Note: the PDK is modified. The flow below ran on IHP SG13G2 with a modified .lib file, in which the cells' delays, pin capacitances and power were randomly rescaled. The results are therefore not those of the original IHP SG13G2. The other PDK files (.lef, .gds, wire RC) are unchanged.

### src/rtl/alu181_sliced_pkg.sv
// alu181_pkg: shared types and constants for the bit-sliced 74181-style ALU.
package alu181_pkg;

  typedef enum logic [1:0] {
    ST_IDLE,
    ST_BUSY,
    ST_DONE
  } state_t;

  // Frequently used 74181 function selects
  localparam logic [3:0] ALU_ADD   = 4'b1001;
  localparam logic [3:0] ALU_SUB   = 4'b0110;
  localparam logic [3:0] ALU_PASSA = 4'b0000;
  localparam logic [3:0] ALU_DEC   = 4'b1111;

  // Width of a counter that must index n slices; never narrower than one bit
  function automatic int cnt_width(input int n);
    return (n <= 1) ? 1 : $clog2(n);
  endfunction

endpackage

### src/rtl/alu181_sliced_if.sv
// alu181_sliced_if: request/response bundle between the operand mux and the ALU.
interface alu181_sliced_if #(
  parameter int WIDTH = 16
);
  logic             in_valid;
  logic             in_ready;
  logic [3:0]       s;
  logic             m;
  logic             cin;
  logic [WIDTH-1:0] a;
  logic [WIDTH-1:0] b;
  logic             out_valid;
  logic             out_ready;
  logic [WIDTH-1:0] y;
  logic             cout;
  logic             zero;
  logic             neg;
  logic             ovf;

  modport master (
    output in_valid, s, m, cin, a, b, out_ready,
    input  in_ready, out_valid, y, cout, zero, neg, ovf
  );

  modport slave (
    input  in_valid, s, m, cin, a, b, out_ready,
    output in_ready, out_valid, y, cout, zero, neg, ovf
  );
endinterface

### src/rtl/alu181_sliced_slice.sv
// alu181_slice: combinational 74181 cell array for SLICE bits.
// Produces the arithmetic sum with carry chain, the logic-mode result and
// the carry that entered the slice's top bit (used for signed overflow).
module alu181_slice #(
  parameter int SLICE = 4
) (
  input  logic [SLICE-1:0] a,
  input  logic [SLICE-1:0] b,
  input  logic [3:0]       s,
  input  logic             cin,
  output logic [SLICE-1:0] sum,
  output logic [SLICE-1:0] lgc,
  output logic             cout,
  output logic             cmsb
);
  logic [SLICE-1:0] t1;
  logic [SLICE-1:0] t2;
  logic [SLICE:0]   full;

  assign t1   = a | (b & {SLICE{s[0]}}) | (~b & {SLICE{s[1]}});
  assign t2   = (a & ~b & {SLICE{s[2]}}) | (a & b & {SLICE{s[3]}});
  assign lgc  = ~(t1 ^ t2);
  assign full = {1'b0, t1} + {1'b0, t2} + {{SLICE{1'b0}}, cin};
  assign sum  = full[SLICE-1:0];
  assign cout = full[SLICE];
  // The top sum bit is t1^t2^carry_in, so the carry in can be recovered from it
  assign cmsb = sum[SLICE-1] ^ t1[SLICE-1] ^ t2[SLICE-1];
endmodule

### src/rtl/alu181_sliced.sv
// alu181_sliced: multi-cycle 74181-style ALU processing SLICE bits per clock,
// LSB first, with the inter-slice carry held in a register. Results and flags
// are registered and presented through a valid/ready handshake.
module alu181_sliced
  import alu181_pkg::*;
#(
  parameter int WIDTH      = 16,
  parameter int SLICE      = 4,
  parameter int LOGIC_FAST = 1
) (
  input logic            clk,
  input logic            rst_n,
  alu181_sliced_if.slave bus
);
  localparam int NSLICE = WIDTH / SLICE;
  localparam int CW     = cnt_width(NSLICE);

  if (SLICE < 1 || (WIDTH % SLICE) != 0) begin : g_bad_cfg
    $error("alu181_sliced: WIDTH must be a positive multiple of SLICE");
  end

  state_t           state;
  state_t           state_nx;
  logic [CW-1:0]    cnt;
  logic             carry;
  logic [3:0]       s_r;
  logic             m_r;
  logic [WIDTH-1:0] a_r;
  logic [WIDTH-1:0] b_r;
  logic [WIDTH-1:0] y_r;
  logic [WIDTH-1:0] y_nx;
  logic             cout_r;
  logic             zero_r;
  logic             neg_r;
  logic             ovf_r;
  logic             accept;
  logic             step;
  logic             finish;
  logic             last;
  logic             fast;

  logic [SLICE-1:0] a_sl;
  logic [SLICE-1:0] b_sl;
  logic [SLICE-1:0] sum_sl;
  logic [SLICE-1:0] lgc_sl;
  logic             cout_sl;
  logic             cmsb_sl;
  logic [WIDTH-1:0] lgc_full;

  assign fast = (LOGIC_FAST != 0) && m_r;
  assign last = (cnt == CW'(NSLICE - 1));
  assign a_sl = a_r[int'(cnt)*SLICE +: SLICE];
  assign b_sl = b_r[int'(cnt)*SLICE +: SLICE];

  alu181_slice #(.SLICE(SLICE)) u_slice (
    .a    (a_sl),
    .b    (b_sl),
    .s    (s_r),
    .cin  (carry),
    .sum  (sum_sl),
    .lgc  (lgc_sl),
    .cout (cout_sl),
    .cmsb (cmsb_sl)
  );

  // The fast logic path only needs the carry-free logic output across the full word
  if (LOGIC_FAST != 0) begin : g_fast
    logic [WIDTH-1:0] unused_sum;
    logic             unused_cout;
    logic             unused_cmsb;
    alu181_slice #(.SLICE(WIDTH)) u_full (
      .a    (a_r),
      .b    (b_r),
      .s    (s_r),
      .cin  (1'b0),
      .sum  (unused_sum),
      .lgc  (lgc_full),
      .cout (unused_cout),
      .cmsb (unused_cmsb)
    );
  end else begin : g_no_fast
    assign lgc_full = '0;
  end

  // State register
  always_ff @(posedge clk or negedge rst_n) begin
    if (!rst_n) state <= ST_IDLE;
    else        state <= state_nx;
  end

  // Next-state decode plus the one-cycle strobes that steer the datapath
  always_comb begin
    state_nx = state;
    accept   = 1'b0;
    step     = 1'b0;
    finish   = 1'b0;
    unique case (state)
      ST_IDLE: begin
        if (bus.in_valid) begin
          accept   = 1'b1;
          state_nx = ST_BUSY;
        end
      end
      ST_BUSY: begin
        step = 1'b1;
        if (fast || last) begin
          finish   = 1'b1;
          state_nx = ST_DONE;
        end
      end
      ST_DONE: begin
        if (bus.out_ready) state_nx = ST_IDLE;
      end
      default: state_nx = ST_IDLE;
    endcase
  end

  // Result word with the current slice (or the whole fast logic word) merged in
  always_comb begin
    y_nx = y_r;
    if (fast) y_nx = lgc_full;
    else if (m_r) y_nx[int'(cnt)*SLICE +: SLICE] = lgc_sl;
    else y_nx[int'(cnt)*SLICE +: SLICE] = sum_sl;
  end

  // Operand capture, slice stepping and flag registration on the final slice
  always_ff @(posedge clk or negedge rst_n) begin
    if (!rst_n) begin
      cnt    <= '0;
      carry  <= 1'b0;
      s_r    <= '0;
      m_r    <= 1'b0;
      a_r    <= '0;
      b_r    <= '0;
      y_r    <= '0;
      cout_r <= 1'b0;
      zero_r <= 1'b0;
      neg_r  <= 1'b0;
      ovf_r  <= 1'b0;
    end else if (accept) begin
      s_r   <= bus.s;
      m_r   <= bus.m;
      a_r   <= bus.a;
      b_r   <= bus.b;
      cnt   <= '0;
      carry <= bus.m ? 1'b0 : bus.cin;
    end else if (step) begin
      y_r   <= y_nx;
      cnt   <= cnt + 1'b1;
      carry <= m_r ? 1'b0 : cout_sl;
      if (finish) begin
        cout_r <= m_r ? 1'b0 : cout_sl;
        ovf_r  <= m_r ? 1'b0 : (cmsb_sl ^ cout_sl);
        zero_r <= (y_nx == '0);
        neg_r  <= y_nx[WIDTH-1];
      end
    end
  end

  assign bus.in_ready  = (state == ST_IDLE);
  assign bus.out_valid = (state == ST_DONE);
  assign bus.y         = y_r;
  assign bus.cout      = cout_r;
  assign bus.zero      = zero_r;
  assign bus.neg       = neg_r;
  assign bus.ovf       = ovf_r;
endmodule

### src/flat_wrapper.sv
// flat-port wrapper written by rule: the top's interface ports become plain ports
module alu181_sliced_flat import alu181_pkg::*;
#(
  parameter int WIDTH      = 16,
  parameter int SLICE      = 4,
  parameter int LOGIC_FAST = 1
)
  (clk, rst_n, bus_in_valid, bus_s, bus_m, bus_cin, bus_a, bus_b, bus_out_ready, bus_in_ready, bus_out_valid, bus_y, bus_cout, bus_zero, bus_neg, bus_ovf);
  alu181_sliced_if #(.WIDTH(WIDTH)) bus_i ();
  input logic clk;
  input logic rst_n;
  input wire logic [$bits(bus_i.in_valid)-1:0] bus_in_valid;
  input wire logic [$bits(bus_i.s)-1:0] bus_s;
  input wire logic [$bits(bus_i.m)-1:0] bus_m;
  input wire logic [$bits(bus_i.cin)-1:0] bus_cin;
  input wire logic [$bits(bus_i.a)-1:0] bus_a;
  input wire logic [$bits(bus_i.b)-1:0] bus_b;
  input wire logic [$bits(bus_i.out_ready)-1:0] bus_out_ready;
  output wire logic [$bits(bus_i.in_ready)-1:0] bus_in_ready;
  output wire logic [$bits(bus_i.out_valid)-1:0] bus_out_valid;
  output wire logic [$bits(bus_i.y)-1:0] bus_y;
  output wire logic [$bits(bus_i.cout)-1:0] bus_cout;
  output wire logic [$bits(bus_i.zero)-1:0] bus_zero;
  output wire logic [$bits(bus_i.neg)-1:0] bus_neg;
  output wire logic [$bits(bus_i.ovf)-1:0] bus_ovf;
  assign bus_i.in_valid = bus_in_valid;
  assign bus_i.s = bus_s;
  assign bus_i.m = bus_m;
  assign bus_i.cin = bus_cin;
  assign bus_i.a = bus_a;
  assign bus_i.b = bus_b;
  assign bus_i.out_ready = bus_out_ready;
  assign bus_in_ready = bus_i.in_ready;
  assign bus_out_valid = bus_i.out_valid;
  assign bus_y = bus_i.y;
  assign bus_cout = bus_i.cout;
  assign bus_zero = bus_i.zero;
  assign bus_neg = bus_i.neg;
  assign bus_ovf = bus_i.ovf;
  alu181_sliced #(.WIDTH(WIDTH), .SLICE(SLICE), .LOGIC_FAST(LOGIC_FAST)) u_core (.clk(clk), .rst_n(rst_n), .bus(bus_i));
endmodule
### config.mk
export PLATFORM = ihp-sg13g2
export DESIGN_NAME = alu181_sliced_flat
export DESIGN_NICKNAME = d
export VERILOG_FILES = /design/src/rtl/alu181_sliced_pkg.sv /design/src/rtl/alu181_sliced_if.sv /design/src/rtl/alu181_sliced_slice.sv /design/src/rtl/alu181_sliced.sv /design/src/flat_wrapper.sv
export SDC_FILE = /design/constraint.sdc
export NUM_CORES = 1
export LEC_CHECK = 0
export BUFFER_PORTS_ARGS = -buffer_cell sg13g2_buf_2
export CAP_MARGIN = 10
export CORE_ASPECT_RATIO = 0.9
export CORE_MARGIN = 25
export CORE_UTILIZATION = 58
export DETAILED_ROUTE_END_ITERATION = 6
export GPL_ROUTABILITY_DRIVEN = 0
export GPL_TIMING_DRIVEN = 0
export LIB_FILES = /design/modified/sg13g2_stdcell_typ_1p20V_25C.lib
export PLACE_DENSITY_LB_ADDON = 0.1
export SLEW_MARGIN = 20
export SYNTH_ARGS = -nofsm -noshare
export SYNTH_HDL_FRONTEND = slang
export SYNTH_HIERARCHICAL = 1
export SYNTH_SLANG_ARGS = --single-unit
export TNS_END_PERCENT = 50
### constraint.sdc
create_clock -name clk -period 8.6 [get_ports clk]
set_clock_uncertainty 0.05 [all_clocks]
set_input_delay 1.29 -clock clk [delete_from_list [all_inputs] [get_ports clk]]
set_output_delay 1.29 -clock clk [all_outputs]
set_load 0.005 [all_outputs]
### ihp-sg13g2_excerpts/config.mk
# From ihp-sg13g2/config.mk (excerpt)
# The design's config.mk overrides what is set with ?=.
export DONT_USE_CELLS += \
sg13g2_lgcp_1 \
sg13g2_sighold \
sg13g2_slgcp_1 \
sg13g2_dfrbp_2
export MIN_ROUTING_LAYER    ?= Metal2
export MAX_ROUTING_LAYER    ?= Metal5
### ihp-sg13g2_excerpts/tech.lef
# From ihp-sg13g2/lef/sg13g2_tech.lef (excerpt)
LAYER Metal2
  TYPE ROUTING ;
  DIRECTION VERTICAL ;
  PITCH 0.48 ;
  WIDTH 0.20 ;
END Metal2
LAYER Metal3
  TYPE ROUTING ;
  DIRECTION HORIZONTAL ;
  PITCH 0.42 ;
  WIDTH 0.20 ;
END Metal3
LAYER Metal4
  TYPE ROUTING ;
  DIRECTION VERTICAL ;
  PITCH 0.48 ;
  WIDTH 0.20 ;
END Metal4
LAYER Metal5
  TYPE ROUTING ;
  DIRECTION HORIZONTAL ;
  PITCH 0.42 ;
  WIDTH 0.20 ;
END Metal5
# From ihp-sg13g2/lef/sg13g2_stdcell.lef (excerpt)
SITE CoreSite
  CLASS CORE ;
  SIZE 0.48 BY 3.78 ;
END CoreSite
### ihp-sg13g2_excerpts/setRC.tcl
# From ihp-sg13g2/setRC.tcl (excerpt)
# Resistance in kohm and capacitance in pF, per um of wire. Final timing uses extracted values instead.
set_layer_rc -layer Metal2 -resistance 2.53519E-03 -capacitance 1.69121E-04
set_layer_rc -layer Metal3 -resistance 1.54329E-03 -capacitance 1.82832E-04
set_layer_rc -layer Metal4 -resistance 6.31424E-04 -capacitance 1.66454E-04
set_layer_rc -layer Metal5 -resistance 6.84051E-04 -capacitance 8.57431E-05
set_wire_rc -signal -resistance 2.07259E-03 -capacitance 1.73072E-04
set_wire_rc -clock -resistance 2.48603E-03 -capacitance 1.44812E-04
### ihp-sg13g2_excerpts/modified/cells.lib
/* Modified .lib (not the original IHP SG13G2 values) */
/* Excerpt of the modified library that the flow read. It holds, for a selection of cell families,
   the type with the most instances after synthesis of run 1. It also covers part of the worst setup
   path after layout of run 1. Some of that path's arcs have their delay table, with only the index
   points near the path's slews and loads. Where several tables fit an arc's edges, the slowest sets
   its delay; tables that set no delay on this path are left out. The other tables are samples, cut
   to their first index points. Everything else is left out. */
/* /design/modified/sg13g2_stdcell_typ_1p20V_25C.lib (modified) */
library (sg13g2_stdcell_typ_1p20V_25C) {
  delay_model : table_lookup;
  capacitive_load_unit (1,pf);
  leakage_power_unit : "1pW";
  time_unit : "1ns";
  voltage_unit : "1V";
  input_threshold_pct_fall : 50;
  input_threshold_pct_rise : 50;
  nom_voltage : 1.2;
  output_threshold_pct_fall : 50;
  output_threshold_pct_rise : 50;
  slew_lower_threshold_pct_fall : 20;
  slew_lower_threshold_pct_rise : 20;
  slew_upper_threshold_pct_fall : 80;
  slew_upper_threshold_pct_rise : 80;
  power_lut_template (POWER_7x7ds1) {
    variable_1 : input_transition_time;
    variable_2 : total_output_net_capacitance;
  }
  lu_table_template (TIMING_DELAY_7x7ds1) {
    variable_1 : input_net_transition;
    variable_2 : total_output_net_capacitance;
  }
  power_lut_template (passive_POWER_7x1ds1) {
    variable_1 : input_transition_time;
  }
  cell (sg13g2_a221oi_1) {
    area : 14.5152;
    pin (Y) {
      direction : "output";
      function : "!((A1*A2)+(B1*B2)+C1)";
      max_capacitance : 0.3;
      timing () {
        related_pin : "B1";
        timing_sense : negative_unate;
        timing_type : combinational;
        when : "(A1 * !A2 * B2 * !C1)";
        cell_rise (TIMING_DELAY_7x7ds1) {
          index_1 ("0.0186, 0.0966, 0.174, 0.3294");
          index_2 ("0.001, 0.0234");
          values ( \
            "0.166058, 0.515444", \
            "0.212463, 0.567153", \
            "0.24636, 0.612336", \
            "0.295692, 0.699967" \
          );
        }
      }
    }
    pin (A1) {
      direction : "input";
      capacitance : 0.00243257;
    }
    pin (A2) {
      direction : "input";
      capacitance : 0.00246203;
    }
    pin (B1) {
      direction : "input";
      capacitance : 0.00239811;
    }
    pin (B2) {
      direction : "input";
      capacitance : 0.00247688;
    }
    pin (C1) {
      direction : "input";
      capacitance : 0.00234184;
    }
  }
  cell (sg13g2_a22oi_1) {
    area : 10.8486;
    cell_leakage_power : 243.014;
    pin (Y) {
      direction : "output";
      function : "!((A1*A2)+(B1*B2))";
      max_capacitance : 0.3;
    }
    pin (A1) {
      direction : "input";
      capacitance : 0.00254496;
    }
    pin (A2) {
      direction : "input";
      capacitance : 0.00253847;
    }
    pin (B1) {
      direction : "input";
      capacitance : 0.00249105;
    }
    pin (B2) {
      direction : "input";
      capacitance : 0.00247262;
    }
  }
  cell (sg13g2_and2_1) {
    area : 9.072;
    cell_leakage_power : 228.433;
    pin (X) {
      direction : "output";
      function : "(A*B)";
      max_capacitance : 0.3;
      timing () {
        related_pin : "A";
        timing_sense : positive_unate;
        timing_type : combinational;
        cell_rise (TIMING_DELAY_7x7ds1) {
          index_1 ("0.0186, 0.0966");
          index_2 ("0.001, 0.0234");
          values ( \
            "0.0928165, 0.189115", \
            "0.137882, 0.235543" \
          );
        }
      }
    }
    pin (A) {
      direction : "input";
      capacitance : 0.00185607;
    }
    pin (B) {
      direction : "input";
      capacitance : 0.00185137;
    }
  }
  cell (sg13g2_buf_1) {
    area : 7.2576;
    cell_leakage_power : 193.055;
    pin (X) {
      direction : "output";
      function : "A";
      max_capacitance : 0.3;
      timing () {
        related_pin : "A";
        timing_sense : positive_unate;
        timing_type : combinational;
        cell_rise (TIMING_DELAY_7x7ds1) {
          index_1 ("0.0186, 0.0966, 0.174, 0.3294");
          index_2 ("0.001, 0.0234, 0.039, 0.0648, 0.108");
          values ( \
            "0.0596411, 0.138378, 0.190669, 0.276983, 0.421163", \
            "0.0995692, 0.179074, 0.23145, 0.317628, 0.462029", \
            "0.124546, 0.204935, 0.257212, 0.343535, 0.487742", \
            "0.15949, 0.243245, 0.295423, 0.381356, 0.525395" \
          );
        }
      }
    }
    pin (A) {
      direction : "input";
      capacitance : 0.00178808;
    }
  }
  cell (sg13g2_dfrbpq_1) {
    area : 48.9888;
    cell_leakage_power : 1036.35;
    pin (Q) {
      direction : "output";
      function : "IQ";
      max_capacitance : 0.3;
      timing () {
        related_pin : "CLK";
        timing_sense : non_unate;
        timing_type : rising_edge;
        cell_rise (TIMING_DELAY_7x7ds1) {
          index_1 ("0.0186, 0.0966");
          index_2 ("0.001, 0.0234");
          values ( \
            "0.203206, 0.288023", \
            "0.252048, 0.337613" \
          );
        }
      }
    }
    pin (CLK) {
      direction : "input";
      capacitance : 0.0026312;
      internal_power () {
        rise_power (passive_POWER_7x1ds1) {
          index_1 ("0.0186, 0.0966, 0.174");
          values ( \
            "0.00850604, 0.00820859, 0.00822891" \
          );
        }
      }
    }
    pin (D) {
      direction : "input";
      capacitance : 0.00134864;
    }
    pin (RESET_B) {
      direction : "input";
      capacitance : 0.00483233;
    }
    ff (IQ,IQN) {
      clear : "RESET_B'";
      clocked_on : "CLK";
      next_state : "D";
    }
  }
  cell (sg13g2_inv_1) {
    area : 5.4432;
    cell_leakage_power : 74.9738;
    pin (Y) {
      direction : "output";
      function : "!(A)";
      max_capacitance : 0.3;
      timing () {
        related_pin : "A";
        timing_sense : negative_unate;
        timing_type : combinational;
        cell_rise (TIMING_DELAY_7x7ds1) {
          index_1 ("0.0186, 0.0966, 0.174");
          index_2 ("0.001, 0.0234");
          values ( \
            "0.0215929, 0.0891417", \
            "0.0418251, 0.133748", \
            "0.0519323, 0.169082" \
          );
        }
      }
    }
    pin (A) {
      direction : "input";
      capacitance : 0.00263805;
    }
  }
  cell (sg13g2_mux2_1) {
    area : 18.144;
    cell_leakage_power : 418.776;
    pin (X) {
      direction : "output";
      function : "(!S*A0)+(S*A1)";
      max_capacitance : 0.3;
      timing () {
        related_pin : "A0";
        timing_sense : positive_unate;
        timing_type : combinational;
        cell_fall (TIMING_DELAY_7x7ds1) {
          index_1 ("0.0186, 0.0966, 0.174");
          index_2 ("0.001, 0.0234, 0.039");
          values ( \
            "0.138975, 0.245411, 0.299003", \
            "0.18416, 0.292155, 0.346014", \
            "0.218391, 0.329629, 0.383914" \
          );
        }
      }
      internal_power () {
        related_pin : "S";
        rise_power (POWER_7x7ds1) {
          index_1 ("0.0186, 0.0966");
          index_2 ("0.001, 0.0234, 0.039");
          values ( \
            "0.00481069, 0.00501241, 0.00502698", \
            "0.00476228, 0.00495377, 0.00498472" \
          );
        }
      }
    }
    pin (A0) {
      direction : "input";
      capacitance : 0.00197419;
    }
    pin (A1) {
      direction : "input";
      capacitance : 0.00204807;
    }
    pin (S) {
      direction : "input";
      capacitance : 0.00358572;
    }
  }
  cell (sg13g2_nand2_1) {
    area : 7.2576;
    cell_leakage_power : 164.116;
    pin (Y) {
      direction : "output";
      function : "!(A*B)";
      max_capacitance : 0.3;
    }
    pin (A) {
      direction : "input";
      capacitance : 0.00285707;
    }
    pin (B) {
      direction : "input";
      capacitance : 0.00294834;
    }
  }
  cell (sg13g2_nand4_1) {
    area : 10.8864;
    pin (Y) {
      direction : "output";
      function : "!(A*B*C*D)";
      max_capacitance : 0.3;
      timing () {
        related_pin : "C";
        timing_sense : negative_unate;
        timing_type : combinational;
        cell_fall (TIMING_DELAY_7x7ds1) {
          index_1 ("0.174, 0.3294");
          index_2 ("0.001, 0.0234");
          values ( \
            "0.16573, 0.42278", \
            "0.20147, 0.485988" \
          );
        }
      }
    }
    pin (A) {
      direction : "input";
      capacitance : 0.00284232;
    }
    pin (B) {
      direction : "input";
      capacitance : 0.00298024;
    }
    pin (C) {
      direction : "input";
      capacitance : 0.00299878;
    }
    pin (D) {
      direction : "input";
      capacitance : 0.00296935;
    }
  }
  cell (sg13g2_nor2b_1) {
    area : 9.072;
    cell_leakage_power : 265.726;
    pin (Y) {
      direction : "output";
      function : "!(A+!B_N)";
      max_capacitance : 0.3;
    }
    pin (A) {
      direction : "input";
      capacitance : 0.00242649;
    }
    pin (B_N) {
      direction : "input";
      capacitance : 0.00188072;
    }
  }
  cell (sg13g2_nor4_1) {
    area : 10.8864;
    pin (Y) {
      direction : "output";
      function : "!(A+B+C+D)";
      max_capacitance : 0.3;
      timing () {
        related_pin : "B";
        timing_sense : negative_unate;
        timing_type : combinational;
        cell_rise (TIMING_DELAY_7x7ds1) {
          index_1 ("0.0186, 0.0966");
          index_2 ("0.001, 0.0234, 0.039");
          values ( \
            "0.12207, 0.415598, 0.617164", \
            "0.149639, 0.444518, 0.646743" \
          );
        }
      }
    }
    pin (A) {
      direction : "input";
      capacitance : 0.002479;
    }
    pin (B) {
      direction : "input";
      capacitance : 0.00249249;
    }
    pin (C) {
      direction : "input";
      capacitance : 0.00246703;
    }
    pin (D) {
      direction : "input";
      capacitance : 0.00235105;
    }
  }
  cell (sg13g2_o21ai_1) {
    area : 9.072;
    cell_leakage_power : 278.608;
    pin (Y) {
      direction : "output";
      function : "!((A1+A2)*B1)";
      max_capacitance : 0.3;
      timing () {
        related_pin : "A2";
        timing_sense : negative_unate;
        timing_type : combinational;
        cell_fall (TIMING_DELAY_7x7ds1) {
          index_1 ("0.0186, 0.0966");
          index_2 ("0.001, 0.0234");
          values ( \
            "0.0688142, 0.233928", \
            "0.10949, 0.295297" \
          );
        }
      }
      internal_power () {
        related_pin : "B1";
        rise_power (POWER_7x7ds1) {
          index_1 ("0.0186, 0.0966");
          index_2 ("0.001, 0.0234");
          values ( \
            "0.000914854, 0.00119228", \
            "0.000832005, 0.00106478" \
          );
        }
      }
    }
    pin (A1) {
      direction : "input";
      capacitance : 0.00242752;
    }
    pin (A2) {
      direction : "input";
      capacitance : 0.00240523;
    }
    pin (B1) {
      direction : "input";
      capacitance : 0.00231093;
    }
  }
  cell (sg13g2_or2_1) {
    area : 9.072;
    cell_leakage_power : 125.236;
    pin (X) {
      direction : "output";
      function : "(A+B)";
      max_capacitance : 0.3;
      timing () {
        related_pin : "A";
        timing_sense : positive_unate;
        timing_type : combinational;
        cell_rise (TIMING_DELAY_7x7ds1) {
          index_1 ("0.0186, 0.0966, 0.174");
          index_2 ("0.001, 0.0234, 0.039");
          values ( \
            "0.0648217, 0.140692, 0.19064", \
            "0.10756, 0.184032, 0.234041", \
            "0.135122, 0.212594, 0.262555" \
          );
        }
      }
    }
    pin (A) {
      direction : "input";
      capacitance : 0.00167875;
    }
    pin (B) {
      direction : "input";
      capacitance : 0.00156204;
    }
  }
  cell (sg13g2_tielo) {
    area : 7.2576;
    cell_leakage_power : 82.1442;
    pin (L_LO) {
      direction : "output";
      function : "0";
    }
  }
  cell (sg13g2_xnor2_1) {
    area : 14.5152;
    cell_leakage_power : 259.04;
    pin (Y) {
      direction : "output";
      function : "!(A^B)";
      max_capacitance : 0.3;
    }
    pin (A) {
      direction : "input";
      capacitance : 0.004385;
    }
    pin (B) {
      direction : "input";
      capacitance : 0.00396888;
    }
  }
  cell (sg13g2_xor2_1) {
    area : 14.5152;
    pin (X) {
      direction : "output";
      function : "(A^B)";
      max_capacitance : 0.3;
      timing () {
        related_pin : "B";
        timing_sense : non_unate;
        timing_type : combinational;
        cell_fall (TIMING_DELAY_7x7ds1) {
          index_1 ("0.3294, 0.6408");
          index_2 ("0.001, 0.0234");
          values ( \
            "0.123268, 0.298895", \
            "0.162073, 0.39497" \
          );
        }
      }
    }
    pin (A) {
      direction : "input";
      capacitance : 0.00448131;
    }
    pin (B) {
      direction : "input";
      capacitance : 0.00400578;
    }
  }
}
Results with the modified .lib:
; ---- After elaboration in Yosys (flattened, before gate mapping)
; Cells that the tools add are included.
[op_classes]
n_reduce_logical = 7
n_addsub = 4
mux = 18
bitwise_logic = 26
eq_ne = 6
shifts = 4
[ops]
columns = cell, count
row1 = AND 16 bit, 6
row2 = OR 16 bit, 3
row3 = negation 4 -> 33 bit, 1
row4 = variable shift 4 x 33 -> 16 bit (first input constant), 1
row5 = indexed part select 4 x 33 -> 16 bit, 1
row6 = NOT 16 bit, 2
row7 = indexed part select 16 x 5 -> 4 bit, 2
row8 = AND 4 bit, 6
row9 = bitwise mux 16 bit, 1
row10 = zero test 16 bit, 1
row11 = 2-to-1 mux 16 bit, 1
row12 = XOR 16 bit, 1
row13 = OR 4 bit, 3
row14 = 2-to-1 mux 1 bit, 10
row15 = 2-to-1 mux 2 bit, 5
row16 = one-hot mux 2 bit (3 select lines), 1
row17 = AND reduction 3 bit, 2
row18 = adder 4 x 4 -> 5 bit, 1
row19 = adder 5 x 1 -> 5 bit, 1
row20 = == test 2 bit (second input constant), 2
row21 = inequality test 2 bit (second input constant), 2
row22 = NOT 4 bit, 1
row23 = XOR 1 bit, 3
row24 = adder 2 x 1 -> 2 bit (second input constant), 1
row25 = other kinds (7), 7
[totals]
word_cells = 77
output_inout_bits = 22
ff_bits = 62

; ---- Longest topological paths before layout
; Gate-level depths: netlist of run 1.
[logic_depth]
word_depth = 11
ltp_mapped = 12
depth_no_buf = 11

; ---- Cells and area by module
; Netlist of run 1, hierarchy kept.
[by_module_without_submodules]
columns = module, cells_each, n_inst, seq_area_each_um2, area_per_inst_um2
row1 = alu181_sliced, 265, 1, 3037.3, 5648.1
row2 = alu181_slice at u_core.g_fast.u_full, 194, 1, 0.0, 2354.6
row3 = alu181_slice at u_core.u_slice, 32, 1, 0.0, 386.4

; ---- Worst setup path after synthesis of run 1
; OpenSTA, ideal clock, no wires.
[synth_path]
path_kind = register to register
start = reg u_core.cnt[0]
end = reg u_core.zero_r (netlist: u_core/bus.zero)
period_less_slack_ns = 2.999
t_required_ns = 8.361
setup_time_ns = 0.189
stages_incl_launch_ff = 12
setup_slack_ns = 5.601
path_buffers = 1
arrival_ns = 2.760
path_cell_list = dfrbpq_1 -> buf_1 -> mux4_1 -> mux4_1 -> o21ai_1 -> a221oi_1 -> xor2_1 -> nor2b_1 -> mux2_1 -> nor4_1 -> nand4_1 -> o21ai_1
[synth_between]
elab_chain_len = 11
word_cells_on_any_way = 25
classes_between = add/sub (3) / eq/ne (1) / shift (4) / mux (4) / bitwise (10) / reduce/logical (3)
[synth_lines]
columns = item, line
row1 = "start, declared", alu181_sliced.sv:24  ; logic [CW-1:0] cnt;
row2 = "start signal, assigned", alu181_sliced.sv:149  ; cnt <= cnt + 1'b1;
row3 = indexed part select 16 x 5 -> 4 bit (*), alu181_sliced.sv:53  ; assign b_sl = b_r[int'(cnt)*SLICE +: SLICE];
row4 = named net u_core.b_sl[0], alu181_sliced.sv:43  ; logic [SLICE-1:0] b_sl;
row5 = NOT 4 bit, "alu181_sliced_slice.sv:20, alu181_sliced_slice.sv:21"
row6 = AND 4 bit (2 in a row), alu181_sliced_slice.sv:21  ; assign t2 = (a & ~b & {SLICE{s[2]}}) | (a & b & {SLICE{s[3]}});
row7 = OR 4 bit, alu181_sliced_slice.sv:21
row8 = adder 4 x 4 -> 5 bit (*), alu181_sliced_slice.sv:23  ; assign full = {1'b0, t1} + {1'b0, t2} + {{SLICE{1'b0}}, cin};
row9 = adder 5 x 1 -> 5 bit (*), alu181_sliced_slice.sv:23
row10 = named net u_core.sum_sl[3], alu181_sliced.sv:44  ; logic [SLICE-1:0] sum_sl;
row11 = indexed part select 4 x 33 -> 16 bit (*), alu181_sliced.sv:123  ; else y_nx[int'(cnt)*SLICE +: SLICE] = sum_sl;
row12 = bitwise mux 16 bit (*), alu181_sliced.sv:123
row13 = 2-to-1 mux 16 bit (*), alu181_sliced.sv:121  ; if (fast) y_nx = lgc_full;
row14 = zero test 16 bit (*), alu181_sliced.sv:154  ; zero_r <= (y_nx == '0);
row15 = "end signal, assigned", alu181_sliced.sv:154
row16 = "end, declared", alu181_sliced.sv:33  ; logic zero_r;
; The timed path passes the listed nets; every way through them passes the cells marked *.
; A chain may end at the register's enable or synchronous reset.

; ---- Final worst setup path of run 1
; Ends and elaborated chain as after synthesis.

; ---- Cells and area after synthesis of run 1, for the excerpt's cell types
[synth_cells_by_type]
columns = cell, count, total_area_um2
row1 = mux2_1, 64, 1161.2
row2 = dfrbpq_1, 62, 3037.3
row3 = o21ai_1, 62, 562.5
row4 = nand2_1, 37, 268.5
row5 = inv_1, 32, 174.2
row6 = nor2b_1, 27, 244.9
row7 = and2_1, 19, 172.4
row8 = a22oi_1, 17, 184.4
row9 = buf_1, 12, 87.1
row10 = xnor2_1, 11, 159.7
row11 = xor2_1, 9, 130.6
row12 = or2_1, 8, 72.6
row13 = a221oi_1, 5, 72.6
row14 = nor4_1, 5, 54.4
row15 = nand4_1, 2, 21.8
row16 = tielo, 1, 7.3
row17 = types not in the excerpt (21), 118, 1977.7
row18 = all cells, 491, 8389.1

; ---- Worst setup path after layout of run 1, arc by arc
; Loads are pin plus wire capacitance. Wire resistance can move a delay away from a plain table lookup.
[layout_path_start]
path_kind = register to register
launch_clk_at_ns = 0.3700
[layout_arcs]
columns = cell, arc, edge_in_out, input_wire_delay_ns, input_slew_ns, fanout, load_cap_pF, cell_delay_ns, t_out_ns
row1 = dfrbpq_1, CLK->Q, rise->rise, 0.0000, 0.0392, 6, 0.0204, 0.2896, 0.6597
row2 = buf_1, A->X, rise->rise, 0.0001, 0.1171, 3, 0.0090, 0.1346, 0.7944
row3 = buf_1, A->X, rise->rise, 0.0000, 0.0573, 8, 0.0799, 0.3462, 1.1406
row4 = mux4_1, S0->X, rise->fall, 0.0019, 0.3938, 2, 0.0159, 0.5171, 1.6596
row5 = mux4_1, S0->X, fall->rise, 0.0004, 0.1217, 2, 0.0099, 0.3622, 2.0222
row6 = o21ai_1, A2->Y, rise->fall, 0.0000, 0.0872, 3, 0.0119, 0.1936, 2.2158
row7 = a221oi_1, B1->Y, fall->rise, 0.0001, 0.1506, 3, 0.0163, 0.4831, 2.6990
row8 = xor2_1, B->X, rise->fall, 0.0002, 0.4528, 1, 0.0032, 0.1578, 2.8570
row9 = nor2b_1, B_N->Y, fall->fall, 0.0000, 0.1152, 4, 0.0198, 0.1579, 3.0149
row10 = mux2_1, A0->X, fall->fall, 0.0002, 0.0809, 2, 0.0067, 0.2025, 3.2176
row11 = nor4_1, B->Y, fall->rise, 0.0000, 0.0644, 1, 0.0103, 0.2600, 3.4777
row12 = nand4_1, C->Y, rise->fall, 0.0002, 0.2473, 1, 0.0119, 0.3141, 3.7920
row13 = o21ai_1, A1->Y, fall->rise, 0.0003, 0.2374, 1, 0.0040, 0.2606, 4.0529
[layout_path_end]
arrival_ns = 4.0529
t_required_ns = 8.7108
setup_slack_ns = 4.6579

Results with the modified .lib:
==> results.json, run 1 <==
{
  "status": "finished, violations left",
  "violations": "fanout limit",
  "tns_ps": 0,
  "routedWlPerCell_um": 30.35,
  "dp_hpwl_mm": 11.33,
  "hold_path.class": "reg -> reg",
  "drc": 0,
  "n_fill_cell": 548,
  "fin_crit_ps": 3942,
  "syn-num-nets": 390,
  "min_to": "u_core/bus.zero",
  "cts_buffer_depth": 2,
  "grt_pass1_vias": 3062,
  "pin_count": 64,
  "startpoint_type": "flip-flop",
  "worst_pin_slew_ps": 452.8,
  "rsz0062_at_grt": "no",
  "min_path_cells": 2,
  "drv_fanout": 1,
  "timing.rr.start": "u_core/cnt[0]",
  "syn_to_final_growth_pct": 16.97,
  "wl_metal2_mm": 7.145,
  "max-slew-margin-rel": 0.8194,
  "gr-total-overflow": 0,
  "cts_hold_buffers": 0,
  "cp_data_arrival_time_ps": 4050,
  "die_w_um": 165.3,
  "place_ws_ps": 4718,
  "rows": 27,
  "dr.pass1.iters": 4,
  "tap-cell-count": 0,
  "min_from": "u_core/bus.zero",
  "antenna_found_initial": 0,
  "rrSetupSlack_ps": 4660,
  "period_share": 0.4584,
  "post-route-worst-setup-slack_ps": 4658,
  "grt_max_degree": 17,
  "coreArea_um2": 11710,
  "via_per_inst": 6.417,
  "clk_pin_slew_ps": 40,
  "postCtsSetupBuffers": 0,
  "diodes": 0,
  "cts_sinks": 62,
  "final_area_um2": 8118,
  "synthesis.area_um2": 6940,
  "worstSetupPathType": "reg -> reg",
  "setup_violations": 0,
  "setup.worst_path.end_class": "flip-flop",
  "finalHoldViolCount": 0,
  "clkLatencyLatePin_ps": 380,
  "drtAntennaViolNets": 0,
  "crit_fanout": 8,
  "portBuffers": 63,
  "drt-initial-drc-count": 192,
  "cts_tree": "done",
  "postSynthAreaPerCell_um2": 19.94,
  "via_count": 2939,
  "fin_nets": 500,
  "wl_metal3_mm": 6.156,
  "dpl_cell_area_um2": 7715,
  "max_clock_freq_mhz": 253.7,
  "syn_inst": 348,
  "drive_gt1_frac": 0.2336,
  "grt_first_pass_wirelength_mm": 21.67,
  "reg2reg_depth": 12,
  "initial_core_util": 0.5927,
  "htreeDepth": 4,
  "maxCapViolations": 0,
  "report.final.slew_viol_count": 0,
  "fp.dieArea_um2": 25420,
  "die_y_um": 153.8,
  "cts_resized": 0,
  "rr_endpoint": "u_core/bus.zero",
  "global_route.usage.total": 0.07735,
  "cts_root_buffer": "buf_4",
  "drt_wl_total_mm": 13.90,
  "wl_metal4_um": 596,
  "cts_buffers": 17,
  "synth_warnings": 6,
  "final_util": 0.6933,
  "required_ps": 8710
}
-- layout make-up --
| class | count | area (um^2) | area share |
|---|---|---|---|
| clock inverter | 2 | 10.89 | 0.001341 |
| clock buffer | 17 | 391.9 | 0.04828 |
| buffer | 27 | 359.3 | 0.04426 |
| inverter | 26 | 145.2 | 0.01788 |
| timing repair buffer | 91 | 774.7 | 0.09544 |
| sequential | 62 | 3037 | 0.3742 |
| multi-input combinational | 233 | 3398 | 0.4186 |
-- metal layers --
metal,vias up,share of wire,GRT usage
Metal1,1523,-,-
Metal5,-,0,0
Metal4,0,0.043,0
Metal3,81,0.44,0.1242
Metal2,1335,0.51,0.1917
-- through the flow --
step / instances / hold slack [ps]
final: 458 / 370.6
after floorplan: 348 / 328.3
after detailed placement: 439 / 354.1
after CTS: 458 / 370.3
after global placement: 411 / 343.9
after global routing: 458 / 402.2
-- critical path, cell delays in order (launching register included) --
cell	delay [ps]
dfrbpq_1	290
buf_1	130
buf_1	350
mux4_1	520
mux4_1	360
o21ai_1	190
a221oi_1	480
xor2_1	160
nor2b_1	160
mux2_1	200
nor4_1	260
nand4_1	310
o21ai_1	260
-- worst max-delay path by stage --
stage	startpoint	endpoint	depth (start not counted)
3_5_place_dp	u_core/cnt[0]	u_core/bus.zero	12
4_1_cts	u_core/cnt[0]	u_core/bus.zero	12
5_1_grt	u_core/cnt[0]	u_core/bus.zero	12
2_1_floorplan	u_core/cnt[0]	u_core/bus.zero	11
6_report	u_core/cnt[0]	u_core/bus.zero	12
3_3_place_gp	u_core/cnt[0]	u_core/bus.zero	11
-- registers in the layout (all words and copies together), names as in the netlist, 2 cells and up --
name,cells
u_core/a_r,16
u_core/b_r,16
u_core/bus.y,16
u_core/cnt,2
u_core/s_r,4
u_core/state,2
-- layout by cell type, fill, tap and decap left out, drive strengths merged --
master / n
a21o: 4
nor3: 2
nand2b: 8
or2: 4
a221oi: 2
and3: 1
nor2: 9
nand4: 2
buf: 135
nand3b: 1
inv: 28
mux2: 59
xor2: 2
a22oi: 4
o21ai: 40
mux4: 23
dfrbpq: 62
nand2: 20
nand3: 1
and2: 16
xnor2: 3
and4: 1
a21oi: 4
nor4: 6
nor2b: 21
Power of run 1 is left out: the tool's default activity adds up to more than one toggle a clock period on the data nets, which glitch-free logic cannot reach.
==> inputs of run 2 (changes only) <==
- ABC_AREA: unset -> 1
- CORE_UTILIZATION: 58 -> 54
- clock period: 8.6 -> 3.5 ns (I/O delays scaled with it)
Results with the modified .lib:
==> run 2 against run 1 <==
Compared with the run above: the run still ends with fanout limit unresolved; utilization shrank 5.5 points; global-route usage grew 0.56 points; clock-buffer cell count is the same; non-clock buffer count shrank 7; critical path type unchanged.
==> results.json, run 2 <==
{
  "status": "finished, violations left",
  "violations": "fanout limit",
  "drive_gt1_frac": 0.2144,
  "maxCapViolations": 0,
  "post-route-worst-setup-slack_ps": 451.0,
  "setup.worst_path.end_class": "flip-flop",
  "die_y_um": 161.2,
  "initial_core_util": 0.5511,
  "place_ws_ps": 494.9,
  "startpoint_type": "flip-flop",
  "drt_wl_total_mm": 16.34,
  "period_share": 0.8711,
  "via_count": 3804,
  "worst_pin_slew_ps": 313.7,
  "pin_count": 64,
  "clkLatencyLatePin_ps": 380,
  "reg2reg_depth": 22,
  "slowest_stage": "dfrbpq_1",
  "fin_crit_ps": 3049,
  "cts_hold_buffers": 0,
  "drtAntennaViolNets": 0,
  "report.final.slew_viol_count": 0,
  "fp.dieArea_um2": 27990,
  "gr-total-overflow": 0,
  "rr_endpoint": "u_core/bus.zero",
  "final_common_cell": "nor2_1",
  "antenna_found_initial": 0,
  "diodes": 0,
  "crit_top_cell": "nor2b_2",
  "required_ps": 3680,
  "finalHoldViolCount": 0,
  "coreArea_um2": 13470,
  "n_fill_cell": 751,
  "postCtsSetupBuffers": 0,
  "global_route.usage.total": 0.08294,
  "htreeDepth": 4,
  "setup_violations": 0,
  "cts_root_buffer": "buf_4",
  "cts_tree": "done",
  "fin_nets": 695,
  "grt_first_pass_wirelength_mm": 26.19,
  "cts_buffers": 17,
  "critPathCapture": "u_core/bus.zero",
  "syn_to_final_growth_pct": 15.86,
  "rows": 29,
  "drc": 0,
  "dr.pass1.iters": 4,
  "tap-cell-count": 0,
  "synth_warnings": 6,
  "timing.rr.start": "u_core/cnt[1]",
  "dp_hpwl_mm": 13.49,
  "rrSetupSlack_ps": 450,
  "worstSetupPathType": "reg -> reg",
  "portBuffers": 63,
  "cts_resized": 0,
  "crit_fanout": 8,
  "clk_pin_slew_ps": 40,
  "drv_fanout": 1,
  "cts_sinks": 62,
  "syn_inst": 543,
  "postSynthAreaPerCell_um2": 13.67,
  "crit_start": "u_core/cnt[1]",
  "grt_pass1_vias": 3917,
  "die_w_um": 173.6,
  "rsz0062_at_grt": "no",
  "cp_data_arrival_time_ps": 3230,
  "max_clock_freq_mhz": 328.0,
  "routedWlPerCell_um": 25.02,
  "grt_max_degree": 17,
  "layout_common_cells": "145 x nor2_1, 87 x inv_1, 65 x buf_2",
  "cp_cell_sequence": "inv_4 > nor2_2 > buf_8 > buf_1 > a22oi_1 > nand2_1 > nor2_1 > nor3_2 > nor3_2 > nor2b_2 > nor2b_2 > nor2b_2 > nor2b_2 > nor2b_2 > xnor2_1 > nor2_1 > nor3_1 > nor2b_1 > nand2_1 > nor3_2 > nand2_2 > nand2_2",
  "slowest_delay_ps": 350,
  "max-slew-margin-rel": 0.8749,
  "hold_path.class": "in -> reg",
  "synthesis.area_um2": 7423,
  "cts_buffer_depth": 2,
  "tns_ps": 0,
  "drt-initial-drc-count": 294,
  "via_per_inst": 5.825,
  "syn-num-nets": 585
}
## run 2: through the flow
stage               std cells  cell area, um^2  hold WS [ps]    util
global placement          606             7994         334.3  0.5935
finish                    653             8600         348.2  0.6385
global route              653             8600         307.5  0.6385
floorplan                 543             7423         330.3       -
detailed placement        634             8197         337.0  0.6086
CTS                       653             8600         331.1  0.6385
## run 2: cell type report
cell class,count,area [um^2],area share
multi-input combinational,368,3591,0.4175
sequential,62,3037,0.3532
timing repair buffer,91,774.7,0.09008
inverter,93,535.2,0.06224
clock buffer,17,391.9,0.04557
buffer,20,259.5,0.03017
clock inverter,2,10.89,0.001266
## run 2: worst min-delay path by stage
stage                         startpoint             end  slack, ps  cells past startpoint
after floorplan           u_core/bus.neg  u_core/bus.neg        330                      2
after global placement    u_core/bus.neg  u_core/bus.neg        330                      2
after detailed placement  u_core/bus.neg  u_core/bus.neg        340                      2
after CTS                      bus_b[14]  u_core/b_r[14]        330                      2
after global routing            bus_b[8]   u_core/b_r[8]        310                      2
final                          bus_b[14]  u_core/b_r[14]        350                      2
## run 2: critical path, delay by kind of cell (launching register included)
kind	cells	cell delay (ps)
simple gates	17	1690
flops	1	350
buf+inv	3	380
compound gates	1	250
xor+xnor	1	170
## run 2: layer usage
layer / vias to the layer above / wire length (um) / global-route usage / share of wire
Metal4: 2 / 518 / 0.0006367 / 0.032
Metal1: 1982 / - / - / -
Metal5: - / 27 / 0 / 0.0017
Metal3: 86 / 7961 / 0.1417 / 0.49
Metal2: 1734 / 7827 / 0.1953 / 0.48
Power of run 2 is left out for the same reason.
==> inputs of run 3 (changes only) <==
--- a/config.mk
+++ b/config.mk
@@ -12,4 +12,5 @@
 export CORE_MARGIN = 25
 export CORE_UTILIZATION = 54
+export CTS_CLUSTER_SIZE = 4
 export DETAILED_ROUTE_END_ITERATION = 6
 export GPL_ROUTABILITY_DRIVEN = 0
==> constraint.sdc (replaced) <==
create_clock -name clk -period 3.5 [get_ports clk]
set_clock_uncertainty 0.05 [all_clocks]
set_input_delay 0 -clock clk [delete_from_list [all_inputs] [get_ports clk]]
set_output_delay 0 -clock clk [all_outputs]
set_load 0.005 [all_outputs]
Results with the modified .lib:
==> run 3 against run 2 <==
Compared with the run above: the run still ends with fanout limit unresolved; wire length rose by 4.2%; utilization is 4.8 points higher; die area stayed put; critical endpoint unchanged.
==> results.json, run 3 (same netlist as run 2, synthesis figures left out) <==
{
  "status": "finished, violations left",
  "diodes": 0,
  "cts_tree": "done",
  "drt_wl_total_mm": 17.02,
  "required_ps": 3680,
  "drv_fanout": 1,
  "startpoint_type": "flip-flop",
  "htreeDepth": 4,
  "tap-cell-count": 0,
  "die_w_um": 173.6,
  "syn_to_final_growth_pct": 24.66,
  "drc": 0,
  "via_count": 3978,
  "violations": "fanout limit",
  "hold_ws_ps": 15.24,
  "clk_pin_slew_ps": 40,
  "final_common_cell": "nor2_1",
  "gr-total-overflow": 0,
  "report.final.slew_viol_count": 0,
  "die_y_um": 161.2,
  "layout_common_cells": "145 x nor2_1, 87 x inv_1, 65 x buf_2",
  "drive_gt1_frac": 0.2020,
  "routedWlPerCell_um": 24.56,
  "max_clock_freq_mhz": 323.5,
  "crit_fanout": 8,
  "dp_hpwl_mm": 13.49,
  "finalHoldViolCount": 0,
  "fin_crit_ps": 3092,
  "grt_first_pass_wirelength_mm": 27.17,
  "max-slew-margin-rel": 0.8754,
  "final_area_um2": 9253,
  "fp.dieArea_um2": 27990,
  "cts_buffer_depth": 2,
  "place_ws_ps": 494.9,
  "portBuffers": 63,
  "cts_resized": 0,
  "tns_ps": 0,
  "cts_sinks": 62,
  "rsz0062_at_grt": "no",
  "via_per_inst": 5.740,
  "pin_count": 64,
  "cp_data_arrival_time_ps": 3270,
  "coreArea_um2": 13470,
  "period_share": 0.8833,
  "grt_pass1_vias": 4075,
  "grt_max_degree": 17,
  "global_route.usage.total": 0.08537,
  "dr.pass1.iters": 4,
  "fin_nets": 735,
  "cts_buffers": 17,
  "setup.worst_path.end_class": "flip-flop",
  "initial_core_util": 0.5511,
  "cts_root_buffer": "buf_4",
  "hold_path.class": "in -> async",
  "dpl_cell_area_um2": 8197,
  "drt-initial-drc-count": 286,
  "rows": 29,
  "post-route-worst-setup-slack_ps": 408.4,
  "antenna_found_initial": 0,
  "worst_pin_slew_ps": 312.5,
  "drtAntennaViolNets": 0,
  "worstSetupPathType": "reg -> reg",
  "maxCapViolations": 0,
  "setup_violations": 0,
  "clkLatencyLatePin_ps": 380
}
==> run 3: layout make-up <==
cell class,count,area [um^2]
Fill cell,687,4217
Multi-Input combinational cell,368,3591
Sequential cell,62,3037
Timing Repair Buffer,131,1428
Inverter,93,535.2
Clock buffer,17,391.9
Buffer,20,259.5
Clock inverter,2,10.89
==> run 3: path summary, 6_finish.rpt <==
check	from	end	slack, ps	depth (start not counted)
worst max register to register	u_core/cnt[1]	u_core/bus.zero	410	23
min in group clk	bus_in_valid	u_core/a_r[6]	120	4
worst min-delay path	rst_n	u_core/b_r[6]	20	2
max in group asynchronous	rst_n	u_core/a_r[14]	2670	4
worst min register to register	u_core/bus.neg	u_core/bus.neg	360	2
worst max-delay path	u_core/cnt[1]	u_core/bus.zero	410	23
==> run 3: what timing repair did <==
| item | 4_1_cts | 5_1_grt |
|---|---|---|
| setup buffers | 0 | 0 |
| endpoints found under the hold margin | 39 | 0 |
| hold buffers | 40 | 0 |
==> run 3: worst max-delay path, stage by stage, from the launching register on <==
cell and delay (ps):
dfrbpq_1 350, inv_4 60, nor2_2 100, buf_8 120, buf_1 220, a22oi_1 270
nand2_1 210, nor2_2 70, nor3_2 150, nor3_2 80, nor2b_2 80, nor2b_2 40
nor2b_2 70, nor2b_2 40, nor2b_2 80, xnor2_1 170, nor2b_1 140, nor3_2 70
nor2_1 80, nor2_2 70, nand2_2 90, nor3_2 140, nand2_2 130, nand2_2 60
==> run 3: layer usage <==
metal	GRT usage	routed length [um]	vias up
Metal4	0.0006367	401	2
Metal1	-	-	2060
Metal5	0	20	-
Metal2	0.2052	8509	1839
Metal3	0.1426	8093	77
==> run 3: through the flow <==
| step | cells | util |
|---|---|---|
| global placement | 606 | 0.5935 |
| CTS | 693 | 0.6870 |
| detailed placement | 634 | 0.6086 |
| floorplan | 543 | - |
| finish | 693 | 0.6870 |
| global route | 693 | 0.6870 |
Power of run 3 is left out for the same reason.
